--- config.mk ---
export PLATFORM = ihp-sg13g2
export DESIGN_NAME = sudoku_checker_n
export DESIGN_NICKNAME = d
export VERILOG_FILES = /design/src/rtl/sudoku_checker_n.sv
export SDC_FILE = /design/constraint.sdc
export NUM_CORES = 1
export LEC_CHECK = 0
export ABC_CLOCK_PERIOD_IN_PS = 3300
export BUFFER_PORTS_ARGS = -buffer_cell sg13g2_buf_1
export CAP_MARGIN = 20
export CORE_AREA = 25 25 336 339
export DETAILED_ROUTE_END_ITERATION = 12
export DIE_AREA = 0 0 361 364
export PLACE_DENSITY = 0.83
export SLEW_MARGIN = 20
export SYNTH_ARGS = -nofsm -noshare
export SYNTH_HDL_FRONTEND = slang
export SYNTH_SLANG_ARGS = --single-unit
--- constraint.sdc ---
create_clock -name clk -period 3.3 [get_ports clk]
set_input_delay 0.33 -clock clk [delete_from_list [all_inputs] [get_ports clk]]
set_output_delay 0.33 -clock clk [all_outputs]
set_load 0.05 [all_outputs]
--- src/rtl/sudoku_checker_n.sv ---
// sudoku_checker_n
//   Stores an N^2 x N^2 Sudoku board loaded serially in row-major order and,
//   on command, scans it one cell per clock for duplicate digits.
//   Scan order: every row, then every column, then (optionally) every box.
//   The scan stops at the first duplicate found.
//
//   Optional feature macro: SUDOKU_BOX_CHECK_EN
//     defined   -> the box phase is compiled in (three phases, err_kind=3 possible)
//     undefined -> rows and columns only (scan length 2*SIDE^2)
//
// Ports
//   clk          clock
//   rst_n        synchronous active-low reset (clears the board too)
//   in_valid     write in_value into the next cell
//   in_value     cell value, 0 = empty, 1..SIDE = digit, >SIDE stored as 0
//   check_start  start a scan (ignored while busy)
//   load_full    all SIDE^2 cells written
//   range_err    sticky: an out-of-range value was accepted
//   busy         scan in progress
//   done         last scan finished
//   err          last scan found a duplicate
//   err_kind     0 none, 1 row, 2 column, 3 box
//   err_unit     index of the failing row/column/box
module sudoku_checker_n #(
  parameter int BOX = 3,
  parameter int VW  = $clog2(BOX*BOX+1),
  parameter int IW  = $clog2(BOX*BOX)
) (
  input  logic          clk,
  input  logic          rst_n,
  input  logic          in_valid,
  input  logic [VW-1:0] in_value,
  input  logic          check_start,
  output logic          load_full,
  output logic          range_err,
  output logic          busy,
  output logic          done,
  output logic          err,
  output logic [1:0]    err_kind,
  output logic [IW-1:0] err_unit
);

  localparam int SIDE  = BOX*BOX;
  localparam int NCELL = SIDE*SIDE;
  localparam int CW    = $clog2(NCELL+1);
  localparam int AW    = $clog2(NCELL);

  localparam logic [1:0]      PH_ROW   = 2'd0;
  localparam logic [1:0]      PH_COL   = 2'd1;
`ifdef SUDOKU_BOX_CHECK_EN
  localparam logic [1:0]      PH_BOX   = 2'd2;
  localparam logic [1:0]      LAST_PH  = 2'd2;
  localparam logic [IW-1:0]   BOX_LAST = IW'(BOX-1);
`else
  localparam logic [1:0]      LAST_PH  = 2'd1;
`endif
  localparam logic [IW-1:0]   IDX_ZERO = {IW{1'b0}};
  localparam logic [IW-1:0]   IDX_ONE  = IW'(1);
  localparam logic [IW-1:0]   IDX_LAST = IW'(SIDE-1);
  localparam logic [CW-1:0]   CNT_ONE  = CW'(1);
  localparam logic [CW-1:0]   CNT_FULL = CW'(NCELL);
  localparam logic [VW-1:0]   VAL_ZERO = {VW{1'b0}};
  localparam logic [VW-1:0]   VAL_ONE  = VW'(1);
  localparam logic [VW-1:0]   VAL_MAX  = VW'(SIDE);
  localparam logic [SIDE-1:0] MASK_ZERO = {SIDE{1'b0}};
  localparam logic [SIDE-1:0] MASK_ONE  = {{(SIDE-1){1'b0}}, 1'b1};

  typedef enum logic [1:0] {ST_IDLE, ST_SCAN, ST_DONE} state_t;

  logic [VW-1:0]   cells_r [NCELL];
  logic [CW-1:0]   cnt_r;
  logic            load_full_r, range_err_r;

  state_t          state_r, state_s;
  logic [1:0]      phase_r, phase_s;
  logic [IW-1:0]   unit_r, unit_s, idx_r, idx_s;
  logic [SIDE-1:0] mask_r, mask_s;
  logic            busy_r, busy_s, done_r, done_s, err_r, err_s;
  logic [1:0]      kind_r, kind_s;
  logic [IW-1:0]   eunit_r, eunit_s;
`ifdef SUDOKU_BOX_CHECK_EN
  // box row/col of the unit and row/col inside the box, kept as counters
  logic [IW-1:0]   brow_r, brow_s, bcol_r, bcol_s, irow_r, irow_s, icol_r, icol_s;
`endif

  logic [IW-1:0]   row_s, col_s;
  logic [AW-1:0]   addr_s;
  logic [VW-1:0]   val_s;
  logic [SIDE-1:0] bit_s, prev_s;
  logic            dup_s, last_cell_s;

  // Board load: serial row-major writes, so the linear address is the counter
  always_ff @(posedge clk) begin
    if (!rst_n) begin
      cnt_r       <= {CW{1'b0}};
      load_full_r <= 1'b0;
      range_err_r <= 1'b0;
      for (int i = 0; i < NCELL; i++) begin
        cells_r[i] <= VAL_ZERO;
      end
    end else if (in_valid && !busy_r && !load_full_r) begin
      if (in_value > VAL_MAX) begin
        cells_r[AW'(cnt_r)] <= VAL_ZERO;
        range_err_r         <= 1'b1;
      end else begin
        cells_r[AW'(cnt_r)] <= in_value;
      end
      cnt_r       <= cnt_r + CNT_ONE;
      load_full_r <= ((cnt_r + CNT_ONE) == CNT_FULL);
    end
  end

  // Scan cursor to cell address, and the duplicate test against the unit mask
  always_comb begin
    row_s = unit_r;
    col_s = idx_r;
    case (phase_r)
      PH_ROW: begin
        row_s = unit_r;
        col_s = idx_r;
      end
      PH_COL: begin
        row_s = idx_r;
        col_s = unit_r;
      end
`ifdef SUDOKU_BOX_CHECK_EN
      PH_BOX: begin
        row_s = brow_r * IW'(BOX) + irow_r;
        col_s = bcol_r * IW'(BOX) + icol_r;
      end
`endif
      default: begin
        row_s = unit_r;
        col_s = idx_r;
      end
    endcase
    addr_s = AW'(row_s) * AW'(SIDE) + AW'(col_s);
    val_s  = cells_r[addr_s];
    if (val_s == VAL_ZERO) begin
      bit_s = MASK_ZERO;
    end else begin
      bit_s = MASK_ONE << (val_s - VAL_ONE);
    end
    // first cell of a unit sees an empty mask: no clear cycle between units
    if (idx_r == IDX_ZERO) begin
      prev_s = MASK_ZERO;
    end else begin
      prev_s = mask_r;
    end
    dup_s       = |(prev_s & bit_s);
    last_cell_s = (phase_r == LAST_PH) && (unit_r == IDX_LAST) && (idx_r == IDX_LAST);
  end

  // Next-state and next-output logic of the scan FSM
  always_comb begin
    state_s = state_r;
    phase_s = phase_r;
    unit_s  = unit_r;
    idx_s   = idx_r;
    mask_s  = mask_r;
    busy_s  = busy_r;
    done_s  = done_r;
    err_s   = err_r;
    kind_s  = kind_r;
    eunit_s = eunit_r;
`ifdef SUDOKU_BOX_CHECK_EN
    brow_s  = brow_r;
    bcol_s  = bcol_r;
    irow_s  = irow_r;
    icol_s  = icol_r;
`endif
    case (state_r)
      ST_IDLE, ST_DONE: begin
        if (check_start) begin
          state_s = ST_SCAN;
          busy_s  = 1'b1;
          done_s  = 1'b0;
          err_s   = 1'b0;
          kind_s  = 2'd0;
          eunit_s = IDX_ZERO;
          phase_s = PH_ROW;
          unit_s  = IDX_ZERO;
          idx_s   = IDX_ZERO;
          mask_s  = MASK_ZERO;
`ifdef SUDOKU_BOX_CHECK_EN
          brow_s  = IDX_ZERO;
          bcol_s  = IDX_ZERO;
          irow_s  = IDX_ZERO;
          icol_s  = IDX_ZERO;
`endif
        end else begin
          state_s = state_r;
        end
      end
      ST_SCAN: begin
        if (dup_s) begin
          state_s = ST_DONE;
          busy_s  = 1'b0;
          done_s  = 1'b1;
          err_s   = 1'b1;
          kind_s  = phase_r + 2'd1;
          eunit_s = unit_r;
        end else if (last_cell_s) begin
          state_s = ST_DONE;
          busy_s  = 1'b0;
          done_s  = 1'b1;
          mask_s  = prev_s | bit_s;
        end else begin
          mask_s = prev_s | bit_s;
          if (idx_r == IDX_LAST) begin
            idx_s = IDX_ZERO;
            if (unit_r == IDX_LAST) begin
              unit_s  = IDX_ZERO;
              phase_s = phase_r + 2'd1;
            end else begin
              unit_s = unit_r + IDX_ONE;
            end
          end else begin
            idx_s = idx_r + IDX_ONE;
          end
`ifdef SUDOKU_BOX_CHECK_EN
          if (phase_r == PH_BOX) begin
            if (icol_r == BOX_LAST) begin
              icol_s = IDX_ZERO;
              if (irow_r == BOX_LAST) begin
                irow_s = IDX_ZERO;
                if (bcol_r == BOX_LAST) begin
                  bcol_s = IDX_ZERO;
                  brow_s = brow_r + IDX_ONE;
                end else begin
                  bcol_s = bcol_r + IDX_ONE;
                end
              end else begin
                irow_s = irow_r + IDX_ONE;
              end
            end else begin
              icol_s = icol_r + IDX_ONE;
            end
          end else begin
            icol_s = icol_r;
          end
`endif
        end
      end
      default: begin
        state_s = ST_IDLE;
        busy_s  = 1'b0;
      end
    endcase
  end

  // Scan FSM state, cursor and registered result outputs
  always_ff @(posedge clk) begin
    if (!rst_n) begin
      state_r <= ST_IDLE;
      phase_r <= PH_ROW;
      unit_r  <= IDX_ZERO;
      idx_r   <= IDX_ZERO;
      mask_r  <= MASK_ZERO;
      busy_r  <= 1'b0;
      done_r  <= 1'b0;
      err_r   <= 1'b0;
      kind_r  <= 2'd0;
      eunit_r <= IDX_ZERO;
`ifdef SUDOKU_BOX_CHECK_EN
      brow_r  <= IDX_ZERO;
      bcol_r  <= IDX_ZERO;
      irow_r  <= IDX_ZERO;
      icol_r  <= IDX_ZERO;
`endif
    end else begin
      state_r <= state_s;
      phase_r <= phase_s;
      unit_r  <= unit_s;
      idx_r   <= idx_s;
      mask_r  <= mask_s;
      busy_r  <= busy_s;
      done_r  <= done_s;
      err_r   <= err_s;
      kind_r  <= kind_s;
      eunit_r <= eunit_s;
`ifdef SUDOKU_BOX_CHECK_EN
      brow_r  <= brow_s;
      bcol_r  <= bcol_s;
      irow_r  <= irow_s;
      icol_r  <= icol_s;
`endif
    end
  end

  assign load_full = load_full_r;
  assign range_err = range_err_r;
  assign busy      = busy_r;
  assign done      = done_r;
  assign err       = err_r;
  assign err_kind  = kind_r;
  assign err_unit  = eunit_r;

endmodule

# ---- Word level (Yosys, flattened, before mapping)
# Memory sizes are Yosys's and may differ from the RTL's.
# Index checks and enable logic that the tools add are counted.
dict set report word_totals {
  word_cells 114
  latchBits 0
  inputBits 8
  mem_bits_ro 0
  ram_bits 324
  n_memories 1
  ff_bits 39
}
dict set report classes {
  n_lt_le_gt_ge 1
  n_eq_ne 13
  n_mul 1
  div 0
  addsub 6
  n_reduce_logical 21
  bitwise 3
  muxes 54
  shifts 1
}
# memory depth width rd rd_clocked_by_memory_dff write_ports line_no
set memory_table {}
lappend memory_table {cells_r 81 4 1 0 81 70} ;# logic [VW-1:0] cells_r [NCELL];
# op count
set ops {}
lappend ops {{4-bit 2-to-1 mux} 13}
lappend ops {{9-bit 2-to-1 mux} 4}
lappend ops {{4-bit case mux with 2 select lines} 3}
lappend ops {{2-bit 2-to-1 mux} 9}
lappend ops {{9-bit case mux with 2 select lines} 1}
lappend ops {{1-bit 2-to-1 mux} 17}
lappend ops {{2-bit inequality test (second input constant)} 6}
lappend ops {{2-bit case mux with 2 select lines} 3}
lappend ops {{9-bit AND} 1}
lappend ops {{9-bit bitwise OR} 1}
lappend ops {{3-bit AND reduction} 3}
lappend ops {{9-bit OR reduction} 1}
lappend ops {{1-bit by 4-bit left shift with 9-bit output (first input constant)} 1}
lappend ops {{4-bit by 1-bit adder with 4-bit output (second input constant)} 2}
lappend ops {{4-bit equality test (second input constant)} 2}
lappend ops {{4-bit zero test} 2}
lappend ops {{7-bit by 1-bit adder with 7-bit output (second input constant)} 1}
lappend ops {{7-bit by 4-bit adder with 7-bit output} 1}
lappend ops {{7-bit equality test (second input constant)} 1}
lappend ops {{4-bit by 4-bit multiplier with 7-bit output (second input constant)} 1}
lappend ops {{7-bit 2-to-1 mux} 1}
lappend ops {{1-bit case mux with 2 select lines} 3}
lappend ops {{6-bit AND reduction} 1}
lappend ops {{5-bit AND reduction} 1}
lappend ops {{15 further kinds} 21}

# ---- Longest topological paths before layout
# Gate-level depths: netlist (run 1).
# An unclocked memory read counts as a cell.
dict set report depth {
  depth_word 12
  depth_mapped 26
  ltp_nobuf 14
}

# ---- Worst setup path before layout (run 1)
# No wires, ideal clock.
dict set report synth_path {
  path_kind {flip-flop to flip-flop}
  from {register unit_r[0]}
  to {register unit_r[3]}
  setup_slack_ps 502
  path_buffers 10
  period_less_slack_ps 2798
  arrival_time_ps 2679
  path_stages_with_launch 25
  required_ps 3181
  cell_sequence {dfrbpq_1 buf_16 and3_2 o21ai_1 a21oi_2 buf_8 mux2_1 buf_8 o21ai_1 buf_8 buf_16 a22oi_1 or4_1 and4_1 buf_2 a221oi_1 buf_2 mux2_1 a22oi_1 nand3_1 buf_8 buf_16 and2_1 buf_4 a21o_1}
}
dict set report synth_between {
  elab_chain_cells 11
  word_cells_on_any_way 23
  cone_classes {add/sub: 3; mul: 1; eq/ne: 3; shift: 1; mux: 8; bitwise: 1; reduce/logical: 5; memory: 1}
}
# element line_no
set synth_rtl {}
lappend synth_rtl {{start, declared} 76} ;# logic [IW-1:0] unit_r, unit_s, idx_r, idx_s;
lappend synth_rtl {{start signal, assigned} 274} ;# unit_r <= unit_s;
lappend synth_rtl {{4-bit 2-to-1 mux} 117} ;# case (phase_r)
lappend synth_rtl {{4-bit by 4-bit multiplier with 7-bit output} 137} ;# addr_s = AW'(row_s) * AW'(SIDE) + AW'(col_s);
lappend synth_rtl {{7-bit by 4-bit adder with 7-bit output} 137}
lappend synth_rtl {{memory 81 x 4 bit} n/a}
lappend synth_rtl {{4-bit by 1-bit subtractor with 4-bit output} 142} ;# bit_s = MASK_ONE << (val_s - VAL_ONE);
lappend synth_rtl {{1-bit by 4-bit left shift with 9-bit output} 142}
lappend synth_rtl {{9-bit 2-to-1 mux} 139} ;# if (val_s == VAL_ZERO) begin
lappend synth_rtl {{9-bit AND} 150} ;# dup_s = |(prev_s & bit_s);
lappend synth_rtl {{9-bit OR reduction} 150}
lappend synth_rtl {{2-bit inequality test (no line)} n/a}
lappend synth_rtl {{5-bit AND reduction (no line)} n/a}
# Parallel ways exist; a longest one is shown, timed or not. The select of a mux whose other input is x is not followed.
# A chain may end at the register's enable or synchronous reset.

# ---- Worst setup path after layout (run 1)
dict set report layout_path {
  from {register unit_r[0]}
  to {register idx_r[1]}
}
dict set report layout_between {
  elab_chain_cells 11
  word_cells_on_any_way 17
  cone_classes {add/sub: 2; mul: 1; eq/ne: 3; shift: 1; mux: 3; bitwise: 1; reduce/logical: 5; memory: 1}
}
# element line_no
set layout_rtl {}
lappend layout_rtl {{4-bit 2-to-1 mux} 117}
lappend layout_rtl {{4-bit by 4-bit multiplier with 7-bit output} 137}
lappend layout_rtl {{7-bit by 4-bit adder with 7-bit output} 137}
lappend layout_rtl {{memory 81 x 4 bit} n/a}
lappend layout_rtl {{4-bit by 1-bit subtractor with 4-bit output} 142}
lappend layout_rtl {{1-bit by 4-bit left shift with 9-bit output} 142}
lappend layout_rtl {{9-bit 2-to-1 mux} 139}
lappend layout_rtl {{9-bit AND} 150}
lappend layout_rtl {{9-bit OR reduction} 150}
lappend layout_rtl {{2-bit inequality test (no line)} n/a}
lappend layout_rtl {{4-bit AND reduction (no line) *} n/a}
lappend layout_rtl {{end signal, assigned} 275} ;# idx_r <= idx_s;
lappend layout_rtl {{end, declared} 76}
# Mark *: on every way between the ends. The rest lies on a longest branch, timed or not.

==> run metrics, run 1 <==
status finished with violations; failing checks fanout limit; vias in the first global route 22760; Routed WL 108.3 mm; worst path required time 3.50 ns; Filler cells 4465; number of synthesized register bits 550; sequential fraction of the synthesis area 51.29%; post-placement cell area 55730 µm²; Pre-antenna DRT Iters 5; DRT iter0 DRCs 1688; core area 96260 µm²; cell accounting for the most synthesized area dfrbpq_1; final setup fails 0; Total Power 16140 µW; worst hold stages 3; Die Ht 364 µm; worst min path class in2reg; H-tree Lvls 4; Design Area, Final 60300 µm²; latest clock arrival within the worst-skew pair 0.33 ns; VDD IR-drop max 8740 µV; most common library cells after synthesis 550 x dfrbpq_1, 520 x o21ai_1, 372 x nand3_1, 296 x nand2_1, 273 x buf_1; worst r2r src unit_r[0]; CTS Sinks 550; GR Overflow Total 0; synth warn 1; CP max-delay cell or4_1; P_leak 2.656 µW; number of remaining DRC errors 0; vias 23040; CP startpoint kind flop; Syn Inst Count 2838; num tapcells 0; period utilization 96.07%; initial antenna violation count 0; WL/cell 31.13 µm; CTS tree done; WL Metal2 53.48 mm; Synth Flop Type dfrbpq_1; max_slew headroom 72.04%; highest clock rate 315.4 MHz; Routability Congestion 0.5113; Total Routing Usage GR 10.51%; Core Util, Final 62.64%; Clock Skews 0.009547 ns; die width 361 µm; Clock Pin Slew Worst Setup and Hold Paths 0.03 ns; n_diodes 0; Tmin final 3.170 ns; clock root buffer buf_16; HP Start check_start; Final Slew Violations 0; worst reg2reg setup slack 0.13 ns; P_int 13650 µW; area added between synthesis and finish 14.78%; net switching fraction of the power 15.42%; Syn Area/Cell 18.51 µm²; mapped cell area 52530 µm²; Placed Cells 3367; Logic pwr share 4.5%; Sw Pwr 2489 µW; Clock power frac 39.4%; max-fanout violation count 1; crit-path cells buf_2 > inv_1 > mux2_1 > buf_1 > a221oi_1 > buf_2 > buf_1 > and2_1 > a221oi_1 > buf_1 > nand2b_1 > or4_1 > buf_1 > and4_1 > o21ai_1 > a221oi_1 > a221oi_1 > nand3_1 > buf_8 > buf_1 > or3_1 > o21ai_1; Worst R2R Path Depth 22; total of max-cap violations 0; final hold viol count 0; vias per cell 6.623; wire length on Metal3 47.41 mm; largest net degree at the start of global routing 17; Distinct cells, synth 39; I/O pin count 19; sequential power share 56.2%; WP data arrival 3.37 ns; Power Density 267.7 nW/µm²; fin nets 3476; Initial Utilization 54.57%; critical path's largest stage delay 0.28 ns; Worst setup EP type flop; fin cells 3478; CTS buffer count 86; Post-DRT Antenna Nets 0; maximum fanout along the worst path 8; Crit Path Class reg2reg; FP Rows 82; maximum clock path buffer count 3; final hold slack 0.2149 ns; Reg-to-Reg End idx_r[1]; top-area cell type share of the netlist area 51.29%; Worst-Margin Slew 0.7010 ns; Metal4 wire length 7.219 mm; first-pass GRT wire length 165.1 mm; hold endpoint state_r[1]; Area contributors post-synth dfrbpq_1 51%, mux4_1 9.1%, o21ai_1 9.0%, nand3_1 6.4%, mux2_1 4.1%; share of cells above drive strength 1 5.319%; die area 131400 µm²; hpwl dp 80.07 mm; most frequent CP cell buf_1; most instantiated library cell after synthesis dfrbpq_1; # port buffers 18
-- final cells by class --
class / instances / area [µm²] / area share [%]
tie cells: 550 / 3992 / 6.620
repair buffers: 370 / 3177 / 5.269
clock inverters: 1 / 7.258 / 0.01204
inverters: 74 / 402.8 / 0.6680
multi-input cells: 1836 / 21370 / 35.45
flip-flops and latches: 550 / 26950 / 44.69
clock buffers: 97 / 4400 / 7.297
-- registers in the layout, indices dropped and copies added (netlist names), 2 cells and up --
| name | count |
|---|---|
| cells_r | 512 |
| cnt_r | 7 |
| err_kind | 2 |
| err_unit | 4 |
| idx_r | 4 |
| mask_r | 9 |
| phase_r | 2 |
| state_r | 2 |
| unit_r | 4 |
-- metal layers --
| layer | track usage, % | part of all wire (%) | vias to the layer above |
|---|---|---|---|
| Metal1 | - | - | 11290 |
| Metal2 | 25.93 | 49 | 10760 |
| Metal3 | 16.48 | 44 | 970 |
| Metal4 | 0.6554 | 6.7 | 18 |
| Metal5 | 0 | 0.16 | - |
-- critical path, delay by kind of cell, from the launching register on --
family / cells / cell delay (ns)
flip-flops: 1 / 0.26
buffers and inverters: 9 / 0.95
AO/OA/AOI/OAI: 6 / 0.71
AND/OR/NAND/NOR: 6 / 0.95
multiplexers: 1 / 0.19
-- what timing repair did --
action	in CTS	in global routing
endpoints found under the setup margin	0	29
hold buffers	0	0
resized for setup	0	19
setup buffers	0	13
-- per-stage QoR --
step	TNS [ns]	setup slack, ns
floorplan	0	0.5017
global placement	0	0.06633
detailed placement	0	0.05184
CTS	0	0.002470
global route	-0.1147	-0.01845
finish	0	0.1297
-- power by group through the flow --
stage	Sequential (µW)	Clock [µW]	Combinational [µW]
after floorplan	9140	0	571
after global placement	9130	0	679
after detailed placement	9130	0	684
after CTS	9060	6350	688
after global routing	9060	6580	760
final	9060	6360	718
-- placed cells by master, fill, tap and decap left out, types with 3 or more instances in the layout --
cell and instances:
dfrbpq_1 549, and4_1 14, a221oi_1 16, mux4_1 125, a21oi_1 49, a22oi_1 15
buf_8 20, buf_2 39, xnor2_1 8, a21o_1 5, nor2b_1 12, buf_1 298
o21ai_1 520, nand2_1 296, nor3_1 37, nand3_1 372, inv_1 74, mux2_1 119
nor2_1 61, or3_1 22, buf_16 97, buf_4 13, tiehi 550, xor2_1 9
nand2b_1 18, or4_1 12, nand4_1 23, or2_1 5, and2_1 50, nor4_1 14
and3_1 17, nand3b_1 3
-- worst max path at each step --
stage | startpoint | end | cells after the start
2_1_floorplan | unit_r[0] | unit_r[3] | 24
3_3_place_gp | unit_r[2] | mask_r[4] | 18
3_5_place_dp | idx_r[0] | mask_r[4] | 19
4_1_cts | unit_r[0] | mask_r[0] | 19
5_1_grt | unit_r[0] | idx_r[2] | 22
6_report | unit_r[0] | idx_r[1] | 22
-- logic make-up after synthesis --
kind of cell	after synthesis	share of synthesized area, %
AO/OA/AOI/OAI	607	10.75
XOR/XNOR	17	0.4697
buffers and inverters	451	8.047
flip-flops	550	51.29
multiplexers	245	13.21
other	1	0.01382
AND/OR/NAND/NOR	967	16.21
No activity file was read; power rests on OpenSTA's default activity.
==> run 2: changes to the inputs <==
ABC_AREA = 1   (was not set)
BUFFER_PORTS_ARGS = -buffer_cell sg13g2_buf_2   (was -buffer_cell sg13g2_buf_1)
CORE_AREA = 25 25 340 343   (was 25 25 336 339)
DIE_AREA = 0 0 365 368   (was 0 0 361 364)
==> run metrics, run 2 <==
net switching fraction of the power 32.45%; final hold viol count 0; max reg flops 512; Clock power frac 27.0%; GR Overflow Total 0; largest net degree at the start of global routing 17; share of cells above drive strength 1 5.949%; xor/xnor share of the synthesized area 0.3768%; worst r2r src idx_r[0]; Syn Area/Cell 13.88 µm²; mapped cell area 53930 µm²; die width 365 µm; top-area cell type share of the netlist area 49.96%; Final Slew Violations 0; proportion of synthesized area in mux cells 0.03365%; worst path required time 3.54 ns; die area 134300 µm²; VDD IR-drop max 13360 µV; RSZ-0062 raised after global routing no; max-fanout violation count 1; Filler cells 5004; post-synthesis compound-gate area fraction 12.61%; initial antenna violation count 0; Clock Pin Slew Worst Setup and Hold Paths 0.03 ns; DRT iter0 DRCs 1840; max_slew headroom 61.83%; FP Rows 83; Initial Utilization 54.67%; n_diodes 0; Pre-antenna DRT Iters 5; Die Ht 368 µm; vias 26730; area added between synthesis and finish 15.51%; failing checks fanout limit; CTS buffer count 86; Routed WL 112.3 mm; maximum fanout along the worst path 8; Tmin final 3.108 ns; Sw Pwr 7613 µW; most common cell after layout, fill and taps aside nand2_1; HP Start rst_n; Worst-Margin Slew 0.9571 ns; number of synthesized register bits 550; CTS tree done; worst hold stages 3; vias per cell 5.825; cell accounting for the most synthesized area dfrbpq_1; Worst setup EP type flop; Syn Inst Count 3884; simple-gate area share of the yosys netlist 28.31%; period utilization 94.19%; largest family of logic cells by synthesized area simple AND/OR/NAND/NOR gates; latest clock arrival within the worst-skew pair 0.36 ns; final setup fails 0; sequential power share 39.7%; # port buffers 18; Power Density 376.6 nW/µm²; CP startpoint kind flop; CTS Sinks 550; highest clock rate 321.7 MHz; Reg-to-Reg End phase_r[1]; I/O pin count 19; worst reg2reg setup slack 0.19 ns; Largest Register cells_r; Post-DRT Antenna Nets 0; first-pass GRT wire length 172.4 mm; most instantiated library cell after synthesis nand2_1; Distinct cells, synth 32; sequential fraction of the synthesis area 49.96%; Regs by FF count cells_r x512, mask_r x9, cnt_r x7; Clock Skews 0.05118 ns; most frequent cells in the layout 1317 x nand2_1, 707 x o21ai_1, 550 x tiehi; maximum clock path buffer count 3; hold endpoint idx_r[1]; clock root buffer buf_16; synth warn 1; hpwl dp 84.17 mm; Logic pwr share 33.2%; H-tree Lvls 4; Total Power 23460 µW; Synth Flop Type dfrbpq_1; setup_tns 0 ns; fin nets 4587; worst min path class in2reg; vias in the first global route 25690; most common library cells after synthesis 1319 x nand2_1, 707 x o21ai_1, 550 x dfrbpq_1, 300 x inv_1, 288 x nand3_1; status finished with violations; total of max-cap violations 0; Worst R2R Path Depth 23; Routability Congestion 0.5004; WL/cell 24.48 µm; final hold slack 0.1939 ns; cts hold-fix bufs 0; WP data arrival 3.34 ns; Core Util, Final 63.15%; number of remaining DRC errors 0; Area contributors post-synth dfrbpq_1 50%, nand2_1 18%, o21ai_1 12%, nand3_1 4.8%, inv_1 3.0%; P_leak 2.599 µW; core area 98640 µm²; num tapcells 0; P_int 15840 µW; Total Routing Usage GR 10.70%; Crit Path Class reg2reg
[run 2: cell type report]
| cell class | count | area, µm² | area share, % |
|---|---|---|---|
| multi-input combinational | 2728 | 22300 | 35.79 |
| timing repair buffer | 357 | 2945 | 4.727 |
| inverter | 306 | 1706 | 2.738 |
| clock inverter | 1 | 7.258 | 0.01165 |
| clock buffer | 97 | 4400 | 7.063 |
| tie | 550 | 3992 | 6.408 |
| sequential | 550 | 26950 | 43.26 |
[run 2: per-layer routing]
layer | routed length (µm) | track usage (%) | up-vias
Metal1 | - | - | 13620
Metal2 | 55520 | 25.96 | 12160
Metal3 | 49380 | 17.12 | 937
Metal4 | 7086 | 0.4613 | 19
Metal5 | 360 | 0.08131 | -
[run 2: kinds of logic after synthesis]
| logic type | count (synthesis) |
|---|---|
| other | 1 |
| flip-flops | 550 |
| AND/OR/NAND/NOR | 1965 |
| multiplexers | 1 |
| XOR/XNOR | 14 |
| AO/OA/AOI/OAI | 748 |
| buffers and inverters | 605 |
[run 2: how the worst max path moves through the flow]
stage / from / endpoint / slack [ns] / cells past startpoint
6_report: idx_r[0] / phase_r[1] / 0.19 / 23
4_1_cts: unit_r[1] / phase_r[1] / 0.20 / 25
5_1_grt: idx_r[0] / phase_r[1] / 0.008 / 27
3_5_place_dp: unit_r[0] / phase_r[1] / 0.22 / 27
3_3_place_gp: unit_r[1] / phase_r[0] / 0.34 / 24
2_1_floorplan: phase_r[0] / unit_r[0] / 0.87 / 29
[run 2: power by group through the flow]
stage	clock network [µW]	logic, µW	registers [µW]
3_3_place_gp	0	7430	9380
6_report	6340	7790	9320
5_1_grt	6600	8430	9330
3_5_place_dp	0	7520	9390
4_1_cts	6360	7600	9320
2_1_floorplan	0	5900	9360
[run 2: worst max-delay path, cell delays in order, from the launching register on]
cell,delay [ns]
dfrbpq_1,0.27
nand2_2,0.12
o21ai_1,0.18
xnor2_1,0.17
buf_2,0.21
buf_1,0.23
nand3_1,0.12
nand2_1,0.12
nand3_1,0.10
nand3_1,0.07
nand2_2,0.07
nand2_2,0.04
nand3_1,0.12
nand2_2,0.07
nor2_2,0.07
nand3_1,0.07
nand2_2,0.06
nor3_2,0.15
nand3_1,0.15
nand2_2,0.07
buf_1,0.17
nand3_1,0.15
nand2_1,0.06
nor2b_1,0.11
[run 2: metrics by stage]
stage / instance area (µm²) / cells / setup slack (ns)
global placement: 57840 / 4489 / 0.3364
global route: 62290 / 4589 / 0.008164
floorplan: 57910 / 4433 / 0.8651
CTS: 62240 / 4587 / 0.1967
detailed placement: 57840 / 4489 / 0.2226
finish: 62290 / 4589 / 0.1917
[run 2: timing repair]
item | in CTS | in global routing
resized for setup | 0 | 7
hold endpoints to repair | 0 | 0
setup buffers | 0 | 2
setup endpoints to repair | 0 | 11
==> run 3: changes to the inputs <==
ABC_CLOCK_PERIOD_IN_PS = 3800   (was 3300)
REMOVE_ABC_BUFFERS = 1   (was not set)
clock period = 3.8 ns   (was 3.3 ns; I/O delays follow)
==> run metrics, run 3 (synthesized netlist as in run 2, its figures left out) <==
status finished with violations; failing checks fanout limit; P_leak 2.599 µW; Placed Cells 4459; vias per cell 5.853; max-fanout violation count 1; vias 26700; share of cells above drive strength 1 5.043%; Largest Register cells_r; latest clock arrival within the worst-skew pair 0.34 ns; maximum fanout along the worst path 8; final setup fails 0; CP max-delay cell dfrbpq_1; Design Area, Final 61820 µm²; cts hold-fix bufs 0; fin cells 4561; Worst-Margin Slew 0.7019 ns; fin nets 4559; Initial Utilization 54.67%; Crit Path Class reg2reg; initial antenna violation count 0; hpwl dp 84.25 mm; worst reg2reg setup slack 0.37 ns; final hold viol count 0; period utilization 90.39%; maximum clock path buffer count 3; DP Worst Slack 0.4247 ns; grt Metal3 use 17.89%; n_diodes 0; Final Slew Violations 0; core area 98640 µm²; worst r2r src phase_r[0]; die width 365 µm; Reg-to-Reg End mask_r[1]; most common cell after layout, fill and taps aside nand2_1; Metal4 Use GR 0.5542%; VDD IR-drop max 14410 µV; Worst R2R Path Depth 26; largest net degree at the start of global routing 17; Regs by FF count cells_r x512, mask_r x9, cnt_r x7; num tapcells 0; area added between synthesis and finish 14.63%; DRT iter0 DRCs 1623; CTS buffer count 86; CP startpoint kind flop; Pre-antenna DRT Iters 5; Power Density 324.7 nW/µm²; Clock Skews 0.01133 ns; Filler cells 5117; grt peak-use layer Metal2; Core Util, Final 62.67%; WP data arrival 3.64 ns; total of max-cap violations 0; Tmin final 3.435 ns; Worst setup EP type flop; FP Rows 83; first-pass GRT wire length 172.4 mm; GR Overflow Total 0; worst min path class in2reg; Routability Congestion 0.5082; post-placement cell area 57360 µm²; Total Routing Usage GR 10.67%; final hold slack 0.2462 ns; Worst Setup EP mask_r[1]; max reg flops 512; clock root buffer buf_16; PnR worst setup slack 0.3651 ns; Reg area 26940 µm²; GRT Metal2 Usage 24.90%; CTS Sinks 550; Clock Pin Slew Worst Setup and Hold Paths 0.03 ns; Die Ht 368 µm; worst path required time 4.01 ns; vias in the first global route 25730; most frequent cells in the layout 1319 x nand2_1, 707 x o21ai_1, 550 x dfrbpq_1, 550 x tiehi, 300 x inv_1; Worst Setup SP phase_r[0]; die area 134300 µm²; number of remaining DRC errors 0; Post-DRT Antenna Nets 0; CTS tree done; # port buffers 18; highest clock rate 291.1 MHz; I/O pin count 19; critical path's largest stage delay 0.28 ns; WL/cell 24.56 µm; H-tree Lvls 4; area of the multi-input gates 22290 µm²; Routed WL 112.0 mm; max_slew headroom 72.01%; most frequent CP cell nand2_2
run 3: cell types whose count changed in the layout (fill, tap and decap cells not counted):
cell,before,now
buf_2,58,34
buf_4,5,2
dfrbpq_1,548,550
buf_1,281,292
nand2_2,71,69
dfrbpq_2,2,0
buf_8,13,1
nand2_1,1317,1319
run 3: per-stage QoR:
stage | power, µW | TNS [ns]
final | 20070 | 0
after global routing | 20880 | -0.01390
after CTS | 19870 | 0
after detailed placement | 14360 | 0
after global placement | 14290 | 0
after floorplan | 11740 | -255.54
run 3: repair_timing:
action,CTS,global route
gates resized for setup,0,0
endpoints found under the setup margin,0,6
setup buffers,0,4
run 3: worst min-delay path by stage:
stage                    startpoint  slack [ns]  cells after the start         endpoint
finish                        rst_n        0.25                      3         idx_r[1]
CTS                           rst_n        0.18                      3       phase_r[0]
global placement     cells_r[32][2]        0.28                      2   cells_r[32][2]
floorplan             cells_r[0][0]        0.27                      2    cells_r[0][0]
detailed placement  cells_r[113][3]        0.28                      2  cells_r[113][3]
global route                  rst_n        0.17                      3         idx_r[1]
run 3: cell type report:
cell class / instances / share of cell area, %
clock buffers: 97 / 7.118
clock inverters: 1 / 0.01174
inverters: 306 / 2.759
multi-input cells: 2728 / 36.06
flip-flops and latches: 550 / 43.59
tie cells: 550 / 6.457
repair buffers: 329 / 4.012
run 3: power breakdown:
group | total, µW | internal (µW) | switching (µW)
Combinational | 6470 | 1820 | 4650
Clock | 5510 | 3700 | 1800
Sequential | 8090 | 8000 | 90.6
run 3: routing by layer:
metal / vias up / part of all wire [%] / wire length [µm]
Metal4: 24 / 6.1 / 6849
Metal5: - / 0.16 / 174
Metal1: 13580 / - / -
Metal2: 12130 / 48 / 54020
Metal3: 968 / 46 / 50970
run 3: worst max-delay path, delay by kind of cell, from the launching register on:
family / cells / cell delay (ns)
AOI/OAI and AO/OA: 3 / 0.38
DFF: 1 / 0.28
buffers and inverters: 5 / 0.81
and+or+nand+nor: 18 / 1.83
